## src/rtl/proyecto_pkg.sv

```systemverilog
// Shared definitions for the colour-result UART transmitter: byte-level
// line states, the default frame header and the baud divider helper.
package proyecto_pkg;

    typedef enum logic [1:0] {
        UART_IDLE  = 2'd0,
        UART_START = 2'd1,
        UART_DATA  = 2'd2,
        UART_STOP  = 2'd3
    } uart_state_e;

    localparam logic [7:0] HEADER_DEFAULT = 8'hAA;

    function automatic int clks_per_bit(input int clk_hz, input int baud);
        return clk_hz / baud;
    endfunction

endpackage

```

## src/rtl/uart_byte_tx.sv

```systemverilog
// 8N1 serialiser for one byte; a go arriving on the final stop-bit cycle
// chains straight into the next start bit so frame bytes stay back-to-back.
module uart_byte_tx
    import proyecto_pkg::*;
#(
    parameter int CLKS_PER_BIT = 10
) (
    input  logic       clk_i,
    input  logic       rst_i,
    input  logic       go_i,
    input  logic [7:0] data_i,
    output logic       txd_o,
    output logic       byte_done_o
);

    localparam int CW = $clog2(CLKS_PER_BIT);
    localparam logic [CW-1:0] LAST_TICK = CW'(CLKS_PER_BIT - 1);

    uart_state_e   state_q, state_d;
    logic [CW-1:0] baud_q, baud_d;
    logic [2:0]    bit_q, bit_d;
    logic [7:0]    shift_q, shift_d;
    logic          txd_q, txd_d;
    logic          bit_end;

    assign bit_end = (baud_q == LAST_TICK);

    // The line level is registered from the current state, so txd trails the state by one cycle.
    always_comb begin
        state_d     = state_q;
        baud_d      = baud_q;
        bit_d       = bit_q;
        shift_d     = shift_q;
        txd_d       = 1'b1;
        byte_done_o = 1'b0;
        case (state_q)
            UART_IDLE: begin
                if (go_i) begin
                    state_d = UART_START;
                    shift_d = data_i;
                    baud_d  = '0;
                end
            end
            UART_START: begin
                txd_d = 1'b0;
                if (bit_end) begin
                    baud_d  = '0;
                    bit_d   = 3'd0;
                    state_d = UART_DATA;
                end else begin
                    baud_d = baud_q + 1'b1;
                end
            end
            UART_DATA: begin
                txd_d = shift_q[0];
                if (bit_end) begin
                    baud_d  = '0;
                    shift_d = {1'b0, shift_q[7:1]};
                    if (bit_q == 3'd7) begin
                        state_d = UART_STOP;
                    end else begin
                        bit_d = bit_q + 3'd1;
                    end
                end else begin
                    baud_d = baud_q + 1'b1;
                end
            end
            UART_STOP: begin
                if (bit_end) begin
                    byte_done_o = 1'b1;
                    baud_d      = '0;
                    if (go_i) begin
                        state_d = UART_START;
                        shift_d = data_i;
                    end else begin
                        state_d = UART_IDLE;
                    end
                end else begin
                    baud_d = baud_q + 1'b1;
                end
            end
            default: state_d = UART_IDLE;
        endcase
    end

    always_ff @(posedge clk_i) begin
        if (rst_i) begin
            state_q <= UART_IDLE;
            baud_q  <= '0;
            bit_q   <= 3'd0;
            shift_q <= 8'd0;
            txd_q   <= 1'b1;
        end else begin
            state_q <= state_d;
            baud_q  <= baud_d;
            bit_q   <= bit_d;
            shift_q <= shift_d;
            txd_q   <= txd_d;
        end
    end

    assign txd_o = txd_q;

endmodule

```

## src/rtl/color_uart_tx.sv

```systemverilog
// Sends HEADER, the latched colour byte and, when COLOR_UART_CHECKSUM_EN is
// defined, a HEADER^colour checksum byte as one back-to-back 8N1 frame.
module color_uart_tx
    import proyecto_pkg::*;
#(
    parameter int         CLK_HZ = 50_000_000,
    parameter int         BAUD   = 115_200,
    parameter logic [7:0] HEADER = HEADER_DEFAULT
) (
    input  logic       clk,
    input  logic       rst,
    input  logic       tx_start,
    input  logic [7:0] color_code,
    output logic       uart_txd,
    output logic       busy,
    output logic       done
);

    localparam int CLKS_PER_BIT = clks_per_bit(CLK_HZ, BAUD);
`ifdef COLOR_UART_CHECKSUM_EN
    localparam logic [1:0] LAST_BYTE = 2'd2;
`else
    localparam logic [1:0] LAST_BYTE = 2'd1;
`endif

    logic       busy_q, busy_d;
    logic       done_q, done_d;
    logic [1:0] idx_q, idx_d;
    logic [7:0] color_q, color_d;
    logic [1:0] next_idx;
    logic       accept;
    logic       byte_go;
    logic [7:0] byte_data;
    logic       byte_done;

    // A strobe landing on the done cycle is dropped, so acceptance also waits for done to clear.
    always_comb begin
        accept    = tx_start && !busy_q && !done_q;
        next_idx  = idx_q + 2'd1;
        byte_go   = 1'b0;
        byte_data = HEADER;
        busy_d    = busy_q;
        done_d    = 1'b0;
        idx_d     = idx_q;
        color_d   = color_q;
        if (accept) begin
            byte_go = 1'b1;
            busy_d  = 1'b1;
            idx_d   = 2'd0;
            color_d = color_code;
        end else if (busy_q && byte_done) begin
            if (idx_q == LAST_BYTE) begin
                busy_d = 1'b0;
                done_d = 1'b1;
                idx_d  = 2'd0;
            end else begin
                byte_go   = 1'b1;
                idx_d     = next_idx;
                byte_data = color_q;
`ifdef COLOR_UART_CHECKSUM_EN
                if (next_idx == 2'd2) begin
                    byte_data = HEADER ^ color_q;
                end
`endif
            end
        end
    end

    always_ff @(posedge clk) begin
        if (rst) begin
            busy_q  <= 1'b0;
            done_q  <= 1'b0;
            idx_q   <= 2'd0;
            color_q <= 8'd0;
        end else begin
            busy_q  <= busy_d;
            done_q  <= done_d;
            idx_q   <= idx_d;
            color_q <= color_d;
        end
    end

    uart_byte_tx #(
        .CLKS_PER_BIT(CLKS_PER_BIT)
    ) u_byte_tx (
        .clk_i      (clk),
        .rst_i      (rst),
        .go_i       (byte_go),
        .data_i     (byte_data),
        .txd_o      (uart_txd),
        .byte_done_o(byte_done)
    );

    assign busy = busy_q;
    assign done = done_q;

endmodule

```

## config.mk

```make
export PLATFORM = ihp-sg13g2
export DESIGN_NAME = color_uart_tx
export DESIGN_NICKNAME = d
export VERILOG_FILES = /design/src/rtl/proyecto_pkg.sv /design/src/rtl/uart_byte_tx.sv /design/src/rtl/color_uart_tx.sv
export SDC_FILE = /design/constraint.sdc
export NUM_CORES = 1
export LEC_CHECK = 0
export BUFFER_PORTS_ARGS = -buffer_cell sg13g2_buf_4
export CORE_ASPECT_RATIO = 1.5
export CORE_MARGIN = 20
export CORE_UTILIZATION = 45
export CTS_CLUSTER_SIZE = 6
export DETAILED_ROUTE_END_ITERATION = 10
export GPL_ROUTABILITY_DRIVEN = 0
export HOLD_SLACK_MARGIN = 0.06
export MAX_ROUTING_LAYER = Metal4
export SETUP_SLACK_MARGIN = 0.5
export SYNTH_ARGS = -nofsm -noshare
export SYNTH_HDL_FRONTEND = slang
export SYNTH_SLANG_ARGS = --single-unit
export TNS_END_PERCENT = 100
```

## constraint.sdc

```tcl
create_clock -name clk -period 1.2 [get_ports clk]
set_clock_uncertainty 0.05 [all_clocks]
set_input_delay 0.12 -clock clk [delete_from_list [all_inputs] [get_ports clk]]
set_output_delay 0.12 -clock clk [all_outputs]
set_load 0.01 [all_outputs]
```

==> reports/results.md, run 1 <==
| Result | This run | Unit |
|---|---|---|
| Stage delay of the slowest cell on the critical path | 0.18 | ns |
| Routed WL | 7050 | um |
| Area inside the core boundary | 7670 | um2 |
| Total of endpoints with negative setup slack in the final report | 0 | - |
| Net count reported at finish | 355 | - |
| Starting density of the core | 46.8 | % |
| Power per cell area | 503 | nW/um2 |
| Sum of overflow across all layers after global routing | 0 | - |
| Number of stages on the worst setup path | 7 | - |
| Detailed placement HPWL | 4900 | um |
| First-pass GRT wire length | 11200 | um |
| Cell Area, Synth | 3590 | um2 |
| Root Driver | sg13g2_buf_4 | - |
| Worst Reg-to-Reg Cells | 7 | - |
| Signal arrival time at the worst endpoint | 1.19 | ns |
| Commonest register cell after synthesis | sg13g2_dfrbpq_1 | - |
| Static power due to leakage | 192 | nW |
| Warnings, synthesis | 1 | - |
| Endpoint of the lowest-slack register-to-register path | u_byte_tx.shift_q[0] | - |
| Max Buffers Root-to-Sink | 2 | - |
| Setup crit end | u_byte_tx.shift_q[0] | - |
| Kind of launch point of the worst setup path | register | - |
| Register share of total power | 66.0 | % |
| Tap Cells | 0 | - |
| Setup TNS after final layout | 0 | ns |
| Proportion of layout cells with a drive suffix above 1 | 32.3 | % |
| Post-synth cell types | 37 | - |
| CTS clock-pin slew for the worst setup and hold paths | 0.04 | ns |
| Flip-flop and latch count after synthesis | 35 | - |
| Total Die Area | 16900 | um2 |
| Critical Path Sink Type | register | - |
| Clock latency of the later-clocked register in the worst-skew pair | 0.23 | ns |
| Share of total power in combinational logic | 11.1 | % |
| Iteration-0 DRC Markers | 82 | - |
| Slew HR | 91.2 | % |
| Maximum number of pins on one net before global-route repair | 9 | - |
| Class of the most critical setup path | register to register | - |
| Number of cells produced by synthesis | 231 | - |
| Worst-path fanout max | 7 | - |
| Layout overhead on the synthesized area | 39.2 | % |
| Power spent charging and discharging nets | 0.000455 | W |
| Number of placed I/O pins | 14 | - |
| Cell chain of the critical path | nand2b_2 > or3_1 > a221oi_1 > buf_2 > buf_1 > a21oi_2 > nor3_2 | - |
| Initial antenna violation count | 0 | - |
| Number of remaining DRC errors | 0 | - |
| Total vias in the final route | 1923 | - |
| Slowest cell on the critical path | sg13g2_dfrbpq_1 | - |
| Switching power as a share of total power | 18.1 | % |
| Number of fillers in the final layout | 421 | - |
| Total routing resource utilization after global routing | 8.50 | % |
| Hold Startpoint | rst | - |
| Horizontal extent of the die | 113 | um |
| Slew at the pin with the worst max-slew slack | 0.219 | ns |
| Total power consumption of the routed design | 0.00251 | W |
| Sequential element share of the synthesized area | 47.7 | % |
| Number of global-route vias before repair | 1882 | - |
| H-tree depth | 3 | - |
| Inserted Diodes | 0 | - |
| Final Slew Violations | 0 | - |
| Die extent in y | 149 | um |
| Utilization after layout | 65.2 | % |
| CTS sink count | 35 | - |
| Final min period | 1.13 | ns |
| Final worst path period share | 94.2 | % |
| Number of antenna-violating nets in the routed design | 0 | - |
| Outcome | finished, final reports clean | - |
| Fraction of power consumed by the clock network | 22.9 | % |
| Hold WC Path Type | input port to register | - |
| CP Buf/Inv Count | 2 | - |
| Number of max-fanout violations in the final report | 0 | - |
| Beginning of the worst register-to-register path | done | - |
| Synthesized area per cell | 15.6 | um2 |
| Required time worst endpoint | 1.26 | ns |
| Top Family by Delay on Critical Path | simple AND/OR/NAND/NOR gates | - |
| Number of detailed-routing iterations run before antenna repair | 4 | - |
| Unrepaired setup endpoints after global routing | yes | - |
| Worst R2R Setup Slack | 0.07 | ns |
| Clock tree from TritonCTS | done | - |
| Wire per inst | 20.3 | um |
| Number of hold violations in the final report | 0 | - |
| Internal power component | 0.00206 | W |
| Maximum resistive drop on vdd | 0.00501 | V |
| Max capacitance violation total | 0 | - |
| Number of CTS-inserted buffers | 9 | - |
| Num rows | 28 | - |
| Detail-routed via count per cell | 5.54 | - |
| F_max | 885 | MHz |
| Source of the critical timing path | done | - |
| Number of buffers inserted by port buffering | 13 | - |
-- how the worst min path moves through the flow --
stage                                end  slack [ns]  cells past startpoint
finish                   u_byte_tx.txd_o        0.08                      3
global route             u_byte_tx.txd_o        0.09                      3
CTS                      u_byte_tx.txd_o        0.08                      3
detailed placement  u_byte_tx.shift_q[2]        0.24                      2
global placement    u_byte_tx.shift_q[6]        0.24                      2
floorplan                     color_q[0]        0.18                      2
-- metal layers --
layer,track usage [%],wire (um),vias up
Metal5,-,0,-
Metal2,18.3,4370,847
Metal4,0,228,0
Metal3,7.54,2450,47
Metal1,-,-,1029
-- repair_timing --
action	in CTS	in global routing
setup endpoints to repair	36	37
cloned	0	0
hold buffers	9	0
setup buffers	18	8
pin swaps	31	27
endpoints found under the hold margin	10	0
resized for setup	39	36
-- cell type report --
type	count	area, um2	share of cell area [%]
clock inverter	5	27.2	0.544
inverter	11	61.7	1.23
sequential	35	1730	34.6
multi-input combinational	170	1850	36.9
tie	35	254	5.08
clock buffer	9	131	2.61
timing repair buffer	82	949	19.0
-- stage by stage --
step	area [um2]	instances	hold slack, ns	setup WS, ns
finish	5000	347	0.0815	0.0698
global route	5000	347	0.0889	0.0180
CTS	4750	339	0.0792	0.0857
detailed placement	4130	298	0.240	0.0137
global placement	4130	298	0.235	0.0499
floorplan	3880	265	0.176	0.105
-- sequential cells by signal, summed over array words and instances (netlist names) --
name               count
u_byte_tx.shift_q      8
u_byte_tx.baud_q       9
busy                   1
u_byte_tx.state_q      2
u_byte_tx.txd_o        1
done                   1
idx_q                  2
color_q                8
u_byte_tx.bit_q        3
-- power groups by stage --
stage	registers, W	clock network (W)	logic, W
2_1_floorplan	0.00167	0	0.000139
3_3_place_gp	0.00167	0	0.000193
3_5_place_dp	0.00167	0	0.000195
4_1_cts	0.00166	0.000596	0.000244
5_1_grt	0.00166	0.000650	0.000304
6_report	0.00166	0.000577	0.000279
-- synth_stat cells (4+ instances only) --
| cell type | count | area (um2) |
|---|---|---|
| sg13g2_a21oi_1 | 26 | 236 |
| sg13g2_and2_1 | 9 | 81.6 |
| sg13g2_and4_1 | 4 | 58.1 |
| sg13g2_buf_1 | 5 | 36.3 |
| sg13g2_buf_2 | 4 | 36.3 |
| sg13g2_dfrbpq_1 | 35 | 1710 |
| sg13g2_inv_1 | 10 | 54.4 |
| sg13g2_nand2_1 | 27 | 196 |
| sg13g2_nand3_1 | 5 | 45.4 |
| sg13g2_nand4_1 | 7 | 76.2 |
| sg13g2_nor2_1 | 15 | 109 |
| sg13g2_nor2b_1 | 4 | 36.3 |
| sg13g2_nor3_1 | 18 | 163 |
| sg13g2_nor4_1 | 4 | 43.5 |
| sg13g2_o21ai_1 | 19 | 172 |
-- placed cells by master (no fill, tap or decap), drive strengths merged, types with 2 or more instances in the layout --
cell | Yosys | final
nand3b | 2 | 2
xor2 | 3 | 3
and2 | 10 | 10
nor4 | 4 | 4
or2 | 2 | 2
nor3 | 21 | 21
and4 | 4 | 4
dfrbpq | 35 | 35
nand4 | 7 | 7
a21oi | 29 | 29
nand2b | 4 | 4
or4 | 3 | 3
a22oi | 2 | 2
nor2 | 17 | 17
nand2 | 27 | 27
a221oi | 2 | 2
nand3 | 5 | 5
o21ai | 19 | 19
dlygate4sd3 | 0 | 9
inv | 11 | 16
nor2b | 5 | 5
tiehi | 1 | 35
buf | 13 | 82
-- cell families after synthesis --
| kind of cell | share of synthesized area, % |
|---|---|
| compound gates | 14.3 |
| simple gates | 29.1 |
| mux | 0.505 |
| buf+inv | 6.52 |
| xor+xnor | 1.62 |
| flops | 47.7 |
| other cells | 0.202 |
-- worst register-to-register path, stage by stage (launching register included) --
cell and delay, ns:
sg13g2_dfrbpq_1 0.18, sg13g2_nand2b_2 0.16, sg13g2_or3_1 0.16, sg13g2_a221oi_1 0.13
sg13g2_buf_2 0.13, sg13g2_buf_1 0.08, sg13g2_a21oi_2 0.05, sg13g2_nor3_2 0.06
Power figures use the tool's default switching activity.
==> run 2: changes to the inputs <==
--- a/config.mk
+++ b/config.mk
@@ -14,6 +14,7 @@
 export GPL_ROUTABILITY_DRIVEN = 0
 export HOLD_SLACK_MARGIN = 0.06
 export MAX_ROUTING_LAYER = Metal4
+export PLACE_DENSITY = 0.66
 export SETUP_SLACK_MARGIN = 0.5
 export SYNTH_ARGS = -nofsm -noshare
 export SYNTH_HDL_FRONTEND = slang
==> constraint.sdc (replaced) <==
create_clock -name clk -period 0.99 [get_ports clk]
set_clock_uncertainty 0.05 [all_clocks]
set_input_delay 0.099 -clock clk [delete_from_list [all_inputs] [get_ports clk]]
set_output_delay 0.099 -clock clk [all_outputs]
set_load 0.01 [all_outputs]
==> run 2 against run 1 <==
  * The flow now finishes with violations (hold timing, setup timing)
  * Flip-flop and latch count did not move
  * Final area rose by 5.5%
  * Maximum frequency rose by 0.77%
  * Count of clock-buffer cells in the layout did not move
  * Via count rose by 6.8%
  * First-iteration DRC count rose by 27%
  * Die area did not move
  * Worst hold slack got worse by 0.10 ns
==> reports/results.md, run 2 (same netlist as run 1, synthesis figures left out) <==
| Result | This run | Unit | vs previous |
|---|---|---|---|
| Kind of launch point of the worst setup path | register | - |  |
| Wire length on Metal4 | 600 | um | +160% |
| Proportion of layout cells with a drive suffix above 1 | 37.5 | % | +5.3 points |
| Number of max-fanout violations in the final report | 0 | - | unchanged |
| Commonest cells after routing, fill and taps aside | sg13g2_buf_1 (51), sg13g2_tiehi (35), sg13g2_dfrbpq_1 (28), sg13g2_buf_4 (23) | - |  |
| Least setup slack across all paths after layout | -0.132 | ns | -0.201 ns |
| Number of global-route vias before repair | 2007 | - | +6.6% |
| Cell chain of the critical path | nor2b_2 > and4_2 > buf_2 > mux2_1 > a221oi_1 | - |  |
| Detail-routed via count per cell | 5.63 | - | +1.5% |
| Static power due to leakage | 183 | nW | -4.7% |
| Critical Path Sink Type | register | - |  |
| Wire length on Metal2 | 4420 | um | +1.1% |
| CP Buf/Inv Count | 1 | - | -1 |
| Layout overhead on the synthesized area | 46.9 | % |  |
| First-pass GRT wire length | 11900 | um | +6.6% |
| Standard cell area after detailed placement | 4370 | um2 | +5.9% |
| Maximum number of pins on one net before global-route repair | 9 | - | unchanged |
| Most frequent standard cell in the layout excluding fill and tap cells | sg13g2_buf_1 | - |  |
| Horizontal extent of the die | 113 | um | unchanged |
| Detailed placement HPWL | 5290 | um | +7.9% |
| Wire per inst | 21.0 | um | +3.4% |
| Area inside the core boundary | 7670 | um2 | unchanged |
| Inserted Diodes | 0 | - | unchanged |
| Number of remaining DRC errors | 0 | - | unchanged |
| Violations in the final reports | hold timing, setup timing | - |  |
| Root Driver | sg13g2_buf_4 | - |  |
| Number of fillers in the final layout | 387 | - | -8.1% |
| Length of routed Metal3 wiring | 2650 | um | +8.2% |
| Final worst path period share | 113 | % | +19 points |
| F_max | 892 | MHz | +0.77% |
| Die extent in y | 149 | um | unchanged |
| Power per cell area | 586 | nW/um2 | +17% |
| Register with the most flip-flops | u_byte_tx.baud_q | - |  |
| Post-route cell area | 5280 | um2 | +5.5% |
| Utilization after layout | 68.8 | % | +3.6 points |
| Total vias in the final route | 2054 | - | +6.8% |
| Total Die Area | 16900 | um2 | unchanged |
| Sum of overflow across all layers after global routing | 0 | - | unchanged |
| Top Family by Delay on Critical Path | simple AND/OR/NAND/NOR gates | - |  |
| Hold WC Path Type | input port to register | - |  |
| Unrepaired setup endpoints after global routing | yes | - |  |
| Placed Cells | 325 | - | +9.1% |
| Net count reported at finish | 373 | - | +5.1% |
| Slew HR | 90.4 | % | -0.81 points |
| Final Slew Violations | 0 | - | unchanged |
| Class of the most critical setup path | register to register | - |  |
| Flip-flop count of the largest register, all copies and words added | 9 | - | unchanged |
| H-tree depth | 3 | - | unchanged |
| Slew at the pin with the worst max-slew slack | 0.240 | ns | +0.0204 ns |
| Starting density of the core | 46.8 | % | unchanged |
| Clock tree from TritonCTS | done | - |  |
| Required time worst endpoint | 1.02 | ns | -0.24 ns |
| CTS clock-pin slew for the worst setup and hold paths | 0.04 | ns | about the same |
| Iteration-0 DRC Markers | 104 | - | +27% |
| Routed WL | 7670 | um | +8.8% |
| Tap Cells | 0 | - | unchanged |
| CTS sink count | 35 | - | unchanged |
| Signal arrival time at the worst endpoint | 1.15 | ns | -0.04 ns |
| Outcome | finished with violations | - |  |
| Initial antenna violation count | 0 | - | unchanged |
| Number of buffers inserted by port buffering | 13 | - | unchanged |
| Total of endpoints with negative setup slack in the final report | 25 | - | +25 |
| Number of CTS-inserted buffers | 9 | - | unchanged |
| Final min period | 1.12 | ns | -0.00859 ns |
| Worst-path fanout max | 5 | - | -2 |
| Stage delay of the slowest cell on the critical path | 0.22 | ns | +0.04 ns |
| Biggest registers after layout | u_byte_tx.baud_q: 9 flops, color_q: 8 flops, u_byte_tx.shift_q: 8 flops | - |  |
| Post-route non-filler standard cell count | 365 | - | +5.2% |
| Max capacitance violation total | 0 | - | unchanged |
| Clock latency of the later-clocked register in the worst-skew pair | 0.22 | ns | about the same |
| Area of the multi-input gates | 1970 | um2 | +6.5% |
| Max Buffers Root-to-Sink | 2 | - | unchanged |
| Slowest cell on the critical path | sg13g2_and4_2 | - |  |
| Num rows | 28 | - | unchanged |
| Pre-CTS setup slack | -0.126 | ns | -0.140 ns |
| Hold Worst Slack | -0.0205 | ns | -0.102 ns |
| Area of all sequential standard cells | 1730 | um2 | -0.21% |
| Total routing resource utilization after global routing | 9.06 | % | +0.56 points |
| Number of detailed-routing iterations run before antenna repair | 4 | - | unchanged |
| Number of placed I/O pins | 14 | - | unchanged |
| Number of antenna-violating nets in the routed design | 0 | - | unchanged |
| Number of hold violations in the final report | 9 | - | +9 |
| Maximum resistive drop on vdd | 0.00844 | V | +68% |
==> run 2: worst reg2reg max path: cells and delay by family, from the launching register on <==
family                 cells  stage delay (ns)
AOI/OAI and AO/OA          1             0.15
and+or+nand+nor            2             0.34
muxes                      1             0.16
buffers and inverters      1             0.10
DFF                        1             0.18
==> run 2: report_power, final <==
group,internal [W],switching [W],total (W)
combinational,0.000190,0.000194,0.000383
clock,0.000348,0.000350,0.000698
sequential,0.00198,0.0000272,0.00201
total,0.00252,0.000571,0.00309
==> run 2: final cells by class <==
class | count | share of cell area [%]
clock buffer | 9 | 2.48
multi-input combinational | 170 | 37.3
clock inverter | 5 | 0.516
sequential | 35 | 32.7
inverter | 11 | 1.17
timing repair buffer | 100 | 21.0
tie | 35 | 4.81
==> run 2: stage by stage <==
| step | TNS [ns] | power [W] |
|---|---|---|
| 6_report | -1.84 | 0.00309 |
| 5_1_grt | -3.82 | 0.00321 |
| 4_1_cts | -1.69 | 0.00307 |
| 3_5_place_dp | -2.50 | 0.00229 |
| 3_3_place_gp | -2.23 | 0.00228 |
| 2_1_floorplan | -0.901 | 0.00219 |
==> run 2: worst paths after layout <==
path	startpoint	end	slack, ns	cells after the start
worst max-delay path	u_byte_tx.baud_q[5]	u_byte_tx.shift_q[7]	-0.13	5
worst min-delay path	rst	idx_q[0]	-0.02	2
worst max register to register	u_byte_tx.baud_q[5]	u_byte_tx.shift_q[7]	-0.13	5
worst min register to register	u_byte_tx.shift_q[0]	u_byte_tx.shift_q[0]	0.25	2
==> run 2: what timing repair did <==
| action | CTS | global route |
|---|---|---|
| setup buffers | 16 | 10 |
| resized for setup | 70 | 31 |
| endpoints found under the setup margin | 38 | 38 |
| endpoints found under the hold margin | 9 | 9 |
| pin swaps | 43 | 33 |
==> run 2: layer usage <==
| layer | vias to the layer above | part of all wire (%) | global-route usage, % |
|---|---|---|---|
| Metal1 | 1064 | - | - |
| Metal2 | 918 | 58 | 19.1 |
| Metal3 | 72 | 35 | 7.99 |
| Metal4 | 0 | 7.8 | 0.375 |
| Metal5 | - | 0 | - |
==> run 3: changes to the inputs <==
--- a/config.mk
+++ b/config.mk
@@ -16,7 +16,8 @@
 export MAX_ROUTING_LAYER = Metal4
 export PLACE_DENSITY = 0.66
 export SETUP_SLACK_MARGIN = 0.5
+export SKIP_LAST_GASP = 1
 export SYNTH_ARGS = -nofsm -noshare
 export SYNTH_HDL_FRONTEND = slang
 export SYNTH_SLANG_ARGS = --single-unit
-export TNS_END_PERCENT = 100
+export TNS_END_PERCENT = 20
==> run 3 against run 2 <==
  * The flow still finishes with violations (hold timing, setup timing)
  * Utilization fell by 6.7 points
  * Maximum frequency fell by 0.99%
  * Worst hold slack got worse by 0.023 ns
  * Wire length fell by 9.7%
  * Sequential power barely moved
  * Final area fell by 9.7%
  * Clock power fell by 2%
  * First-iteration DRC count rose by 20%
  * Via count fell by 7.4%
  * Non-clock buffer count fell by 14
  * Combinational power fell by 25%
==> reports/results.md, run 3 (same netlist as run 1, synthesis figures left out) <==
| Result | This run | Unit | vs previous |
|---|---|---|---|
| Commonest cells after routing, fill and taps aside | sg13g2_buf_1 (50), sg13g2_tiehi (35), sg13g2_dfrbpq_1 (34), sg13g2_buf_4 (29), sg13g2_nand2_1 (26) | - |  |
| Total power consumption of the routed design | 0.00297 | W | -3.9% |
| Horizontal extent of the die | 113 | um | unchanged |
| Number of CTS-inserted buffers | 9 | - | unchanged |
| Maximum number of pins on one net before global-route repair | 9 | - | unchanged |
| Maximum resistive drop on vdd | 0.00924 | V | +9.5% |
| Starting density of the core | 46.8 | % | unchanged |
| Top Family by Delay on Critical Path | simple AND/OR/NAND/NOR gates | - |  |
| Number of hold violations in the final report | 6 | - | -3 |
| Area of all sequential standard cells | 1720 | um2 | -0.63% |
| Power spent charging and discharging nets | 0.000514 | W | -10% |
| Kind of launch point of the worst setup path | register | - |  |
| Class of the most critical setup path | register to register | - |  |
| Wire length on Metal2 | 4400 | um | -0.41% |
| Worst-path fanout max | 4 | - | -1 |
| Detailed placement HPWL | 5520 | um | +4.3% |
| Number of placed I/O pins | 14 | - | unchanged |
| F_max | 883 | MHz | -0.99% |
| Layout overhead on the synthesized area | 32.6 | % |  |
| Number of fillers in the final layout | 438 | - | +13% |
| Required time worst endpoint | 1.04 | ns | +0.02 ns |
| Total routing resource utilization after global routing | 8.71 | % | -0.35 points |
| Root Driver | sg13g2_buf_4 | - |  |
| Outcome | finished with violations | - |  |
| Power per cell area | 623 | nW/um2 | +6.4% |
| Number of global-route vias before repair | 1863 | - | -7.2% |
| Pre-CTS setup slack | -0.167 | ns | -0.0402 ns |
| Most frequent standard cell in the layout excluding fill and tap cells | sg13g2_buf_1 | - |  |
| Violations in the final reports | hold timing, setup timing | - |  |
| Number of detailed-routing iterations run before antenna repair | 4 | - | unchanged |
| Number of remaining DRC errors | 0 | - | unchanged |
| Least setup slack across all paths after layout | -0.143 | ns | -0.0112 ns |
| Unrepaired setup endpoints after global routing | yes | - |  |
| Switching power as a share of total power | 17.3 | % | -1.2 points |
| Total vias in the final route | 1902 | - | -7.4% |
| Area of the multi-input gates | 1720 | um2 | -13% |
| Final worst path period share | 114 | % | +1.1 points |
| Clock tree from TritonCTS | done | - |  |
| Slew HR | 91.5 | % | +1.1 points |
| Detail-routed via count per cell | 5.42 | - | -3.7% |
| Stage delay of the slowest cell on the critical path | 0.19 | ns | -0.03 ns |
| Flip-flop count of the largest register, all copies and words added | 9 | - | unchanged |
| H-tree depth | 3 | - | unchanged |
| Total Die Area | 16900 | um2 | unchanged |
| Slowest cell on the critical path | sg13g2_a221oi_1 | - |  |
| Clock latency of the later-clocked register in the worst-skew pair | 0.23 | ns | about the same |
| Max Buffers Root-to-Sink | 2 | - | unchanged |
| Total of endpoints with negative setup slack in the final report | 30 | - | +20% |
| Hold Worst Slack | -0.0433 | ns | -0.0228 ns |
| Wire length on Metal4 | 159 | um | -74% |
| CTS clock-pin slew for the worst setup and hold paths | 0.04 | ns | about the same |
| Initial antenna violation count | 0 | - | unchanged |
| Setup TNS after final layout | -2.48 | ns | -0.646 ns |
| Number of max-fanout violations in the final report | 0 | - | unchanged |
| Hold WC Path Type | input port to register | - |  |
| Fraction of power consumed by the clock network | 22.9 | % | +0.3 points |
| Routed WL | 6920 | um | -9.7% |
| Iteration-0 DRC Markers | 125 | - | +20% |
| Final min period | 1.13 | ns | +0.0112 ns |
| Max capacitance violation total | 0 | - | unchanged |
| Register with the most flip-flops | u_byte_tx.baud_q | - |  |
| Final Slew Violations | 0 | - | unchanged |
| Num rows | 28 | - | unchanged |
| Share of total power in combinational logic | 9.6 | % | -2.8 points |
| Proportion of layout cells with a drive suffix above 1 | 19.9 | % | -18 points |
| Internal power component | 0.00246 | W | -2.6% |
| Cell chain of the critical path | nand2b_2 > or3_1 > a221oi_1 > buf_2 > a21oi_2 > nor3_2 | - |  |
| Biggest registers after layout | u_byte_tx.baud_q: 9 flops, color_q: 8 flops, u_byte_tx.shift_q: 8 flops | - |  |
| Critical Path Sink Type | register | - |  |
| Area inside the core boundary | 7670 | um2 | unchanged |
| Post-route cell area | 4760 | um2 | -9.7% |
| Static power due to leakage | 200 | nW | +9.4% |
| Uppermost layer routed | Metal4 | - |  |
| Die extent in y | 149 | um | unchanged |
| Standard cell area after detailed placement | 4460 | um2 | +2.0% |
| Slew at the pin with the worst max-slew slack | 0.213 | ns | -0.0267 ns |
| Tap Cells | 0 | - | unchanged |
| First-pass GRT wire length | 11400 | um | -4.4% |
| Length of routed Metal3 wiring | 2360 | um | -11% |
| Register share of total power | 67.4 | % | +2.4 points |
| Net count reported at finish | 359 | - | -3.8% |
| CP Buf/Inv Count | 1 | - | unchanged |
| CTS sink count | 35 | - | unchanged |
| Number of antenna-violating nets in the routed design | 0 | - | unchanged |
| Sum of overflow across all layers after global routing | 0 | - | unchanged |
| Inserted Diodes | 0 | - | unchanged |
| Wire per inst | 19.7 | um | -6.1% |
| Signal arrival time at the worst endpoint | 1.18 | ns | +0.03 ns |
| Number of buffers inserted by port buffering | 13 | - | unchanged |
run 3: changes by cell type in the layout (fill, tap and decap cells not counted), moves of 6 or more:
cell             previous run  this run
sg13g2_a21oi_1             10        24
sg13g2_buf_2               20        12
sg13g2_nor2_1               9        15
sg13g2_nand2_2             11         1
sg13g2_nor3_2              20         9
sg13g2_dfrbpq_1            28        34
sg13g2_buf_8               15         4
sg13g2_a21oi_2             19         5
sg13g2_nor3_1               1        12
sg13g2_nor2_2               8         2
sg13g2_nand2_1             16        26
sg13g2_dfrbpq_2             7         1
sg13g2_buf_4               23        29
run 3: power by group through the flow:
stage / clock network (W) / registers, W / logic, W
floorplan: 0 / 0.00202 / 0.000162
global placement: 0 / 0.00202 / 0.000267
detailed placement: 0 / 0.00202 / 0.000269
CTS: 0.000698 / 0.00200 / 0.000275
global route: 0.000765 / 0.00200 / 0.000319
finish: 0.000681 / 0.00200 / 0.000287
run 3: what timing repair did:
action / 4_1_cts / 5_1_grt
setup buffers: 3 / 0
endpoints found under the setup margin: 38 / 38
gates resized for setup: 9 / 11
hold endpoints to repair: 8 / 8
pin swaps: 7 / 3
run 3: path summary, 6_finish.rpt:
kind | depth (start not counted) | to | slack (ns) | start
setup reg to reg | 6 | u_byte_tx.shift_q[0] | -0.14 | done
hold reg to reg | 2 | u_byte_tx.shift_q[4] | 0.24 | u_byte_tx.shift_q[4]
hold / removal | 2 | color_q[1] | -0.04 | rst
setup / recovery | 6 | u_byte_tx.shift_q[0] | -0.14 | done
run 3: worst reg2reg max path, stage by stage, from the launching register on:
cell             delay [ns]
sg13g2_dfrbpq_1        0.17
sg13g2_nand2b_2        0.12
sg13g2_or3_1           0.15
sg13g2_a221oi_1        0.19
sg13g2_buf_2           0.16
sg13g2_a21oi_2         0.07
sg13g2_nor3_2          0.09
run 3: through the flow:
stage                     utilization [%]  cells
final                                62.1    351
after global routing                 62.1    351
after CTS                            61.0    351
after detailed placement             58.2    334
after global placement               58.2    334
after floorplan                         -    265
run 3: layout make-up:
cell class	count	area share [%]
multi-input cells	170	36.1
repair buffers	86	18.0
clock buffers	9	2.74
flip-flops and latches	35	36.0
inverters	11	1.29
tie cells	35	5.33
clock inverters	5	0.571
run 3: per-layer routing:
metal	vias up	global-route usage (%)
Metal1	1038	-
Metal5	-	-
Metal4	0	0
Metal2	827	18.8
Metal3	37	7.65
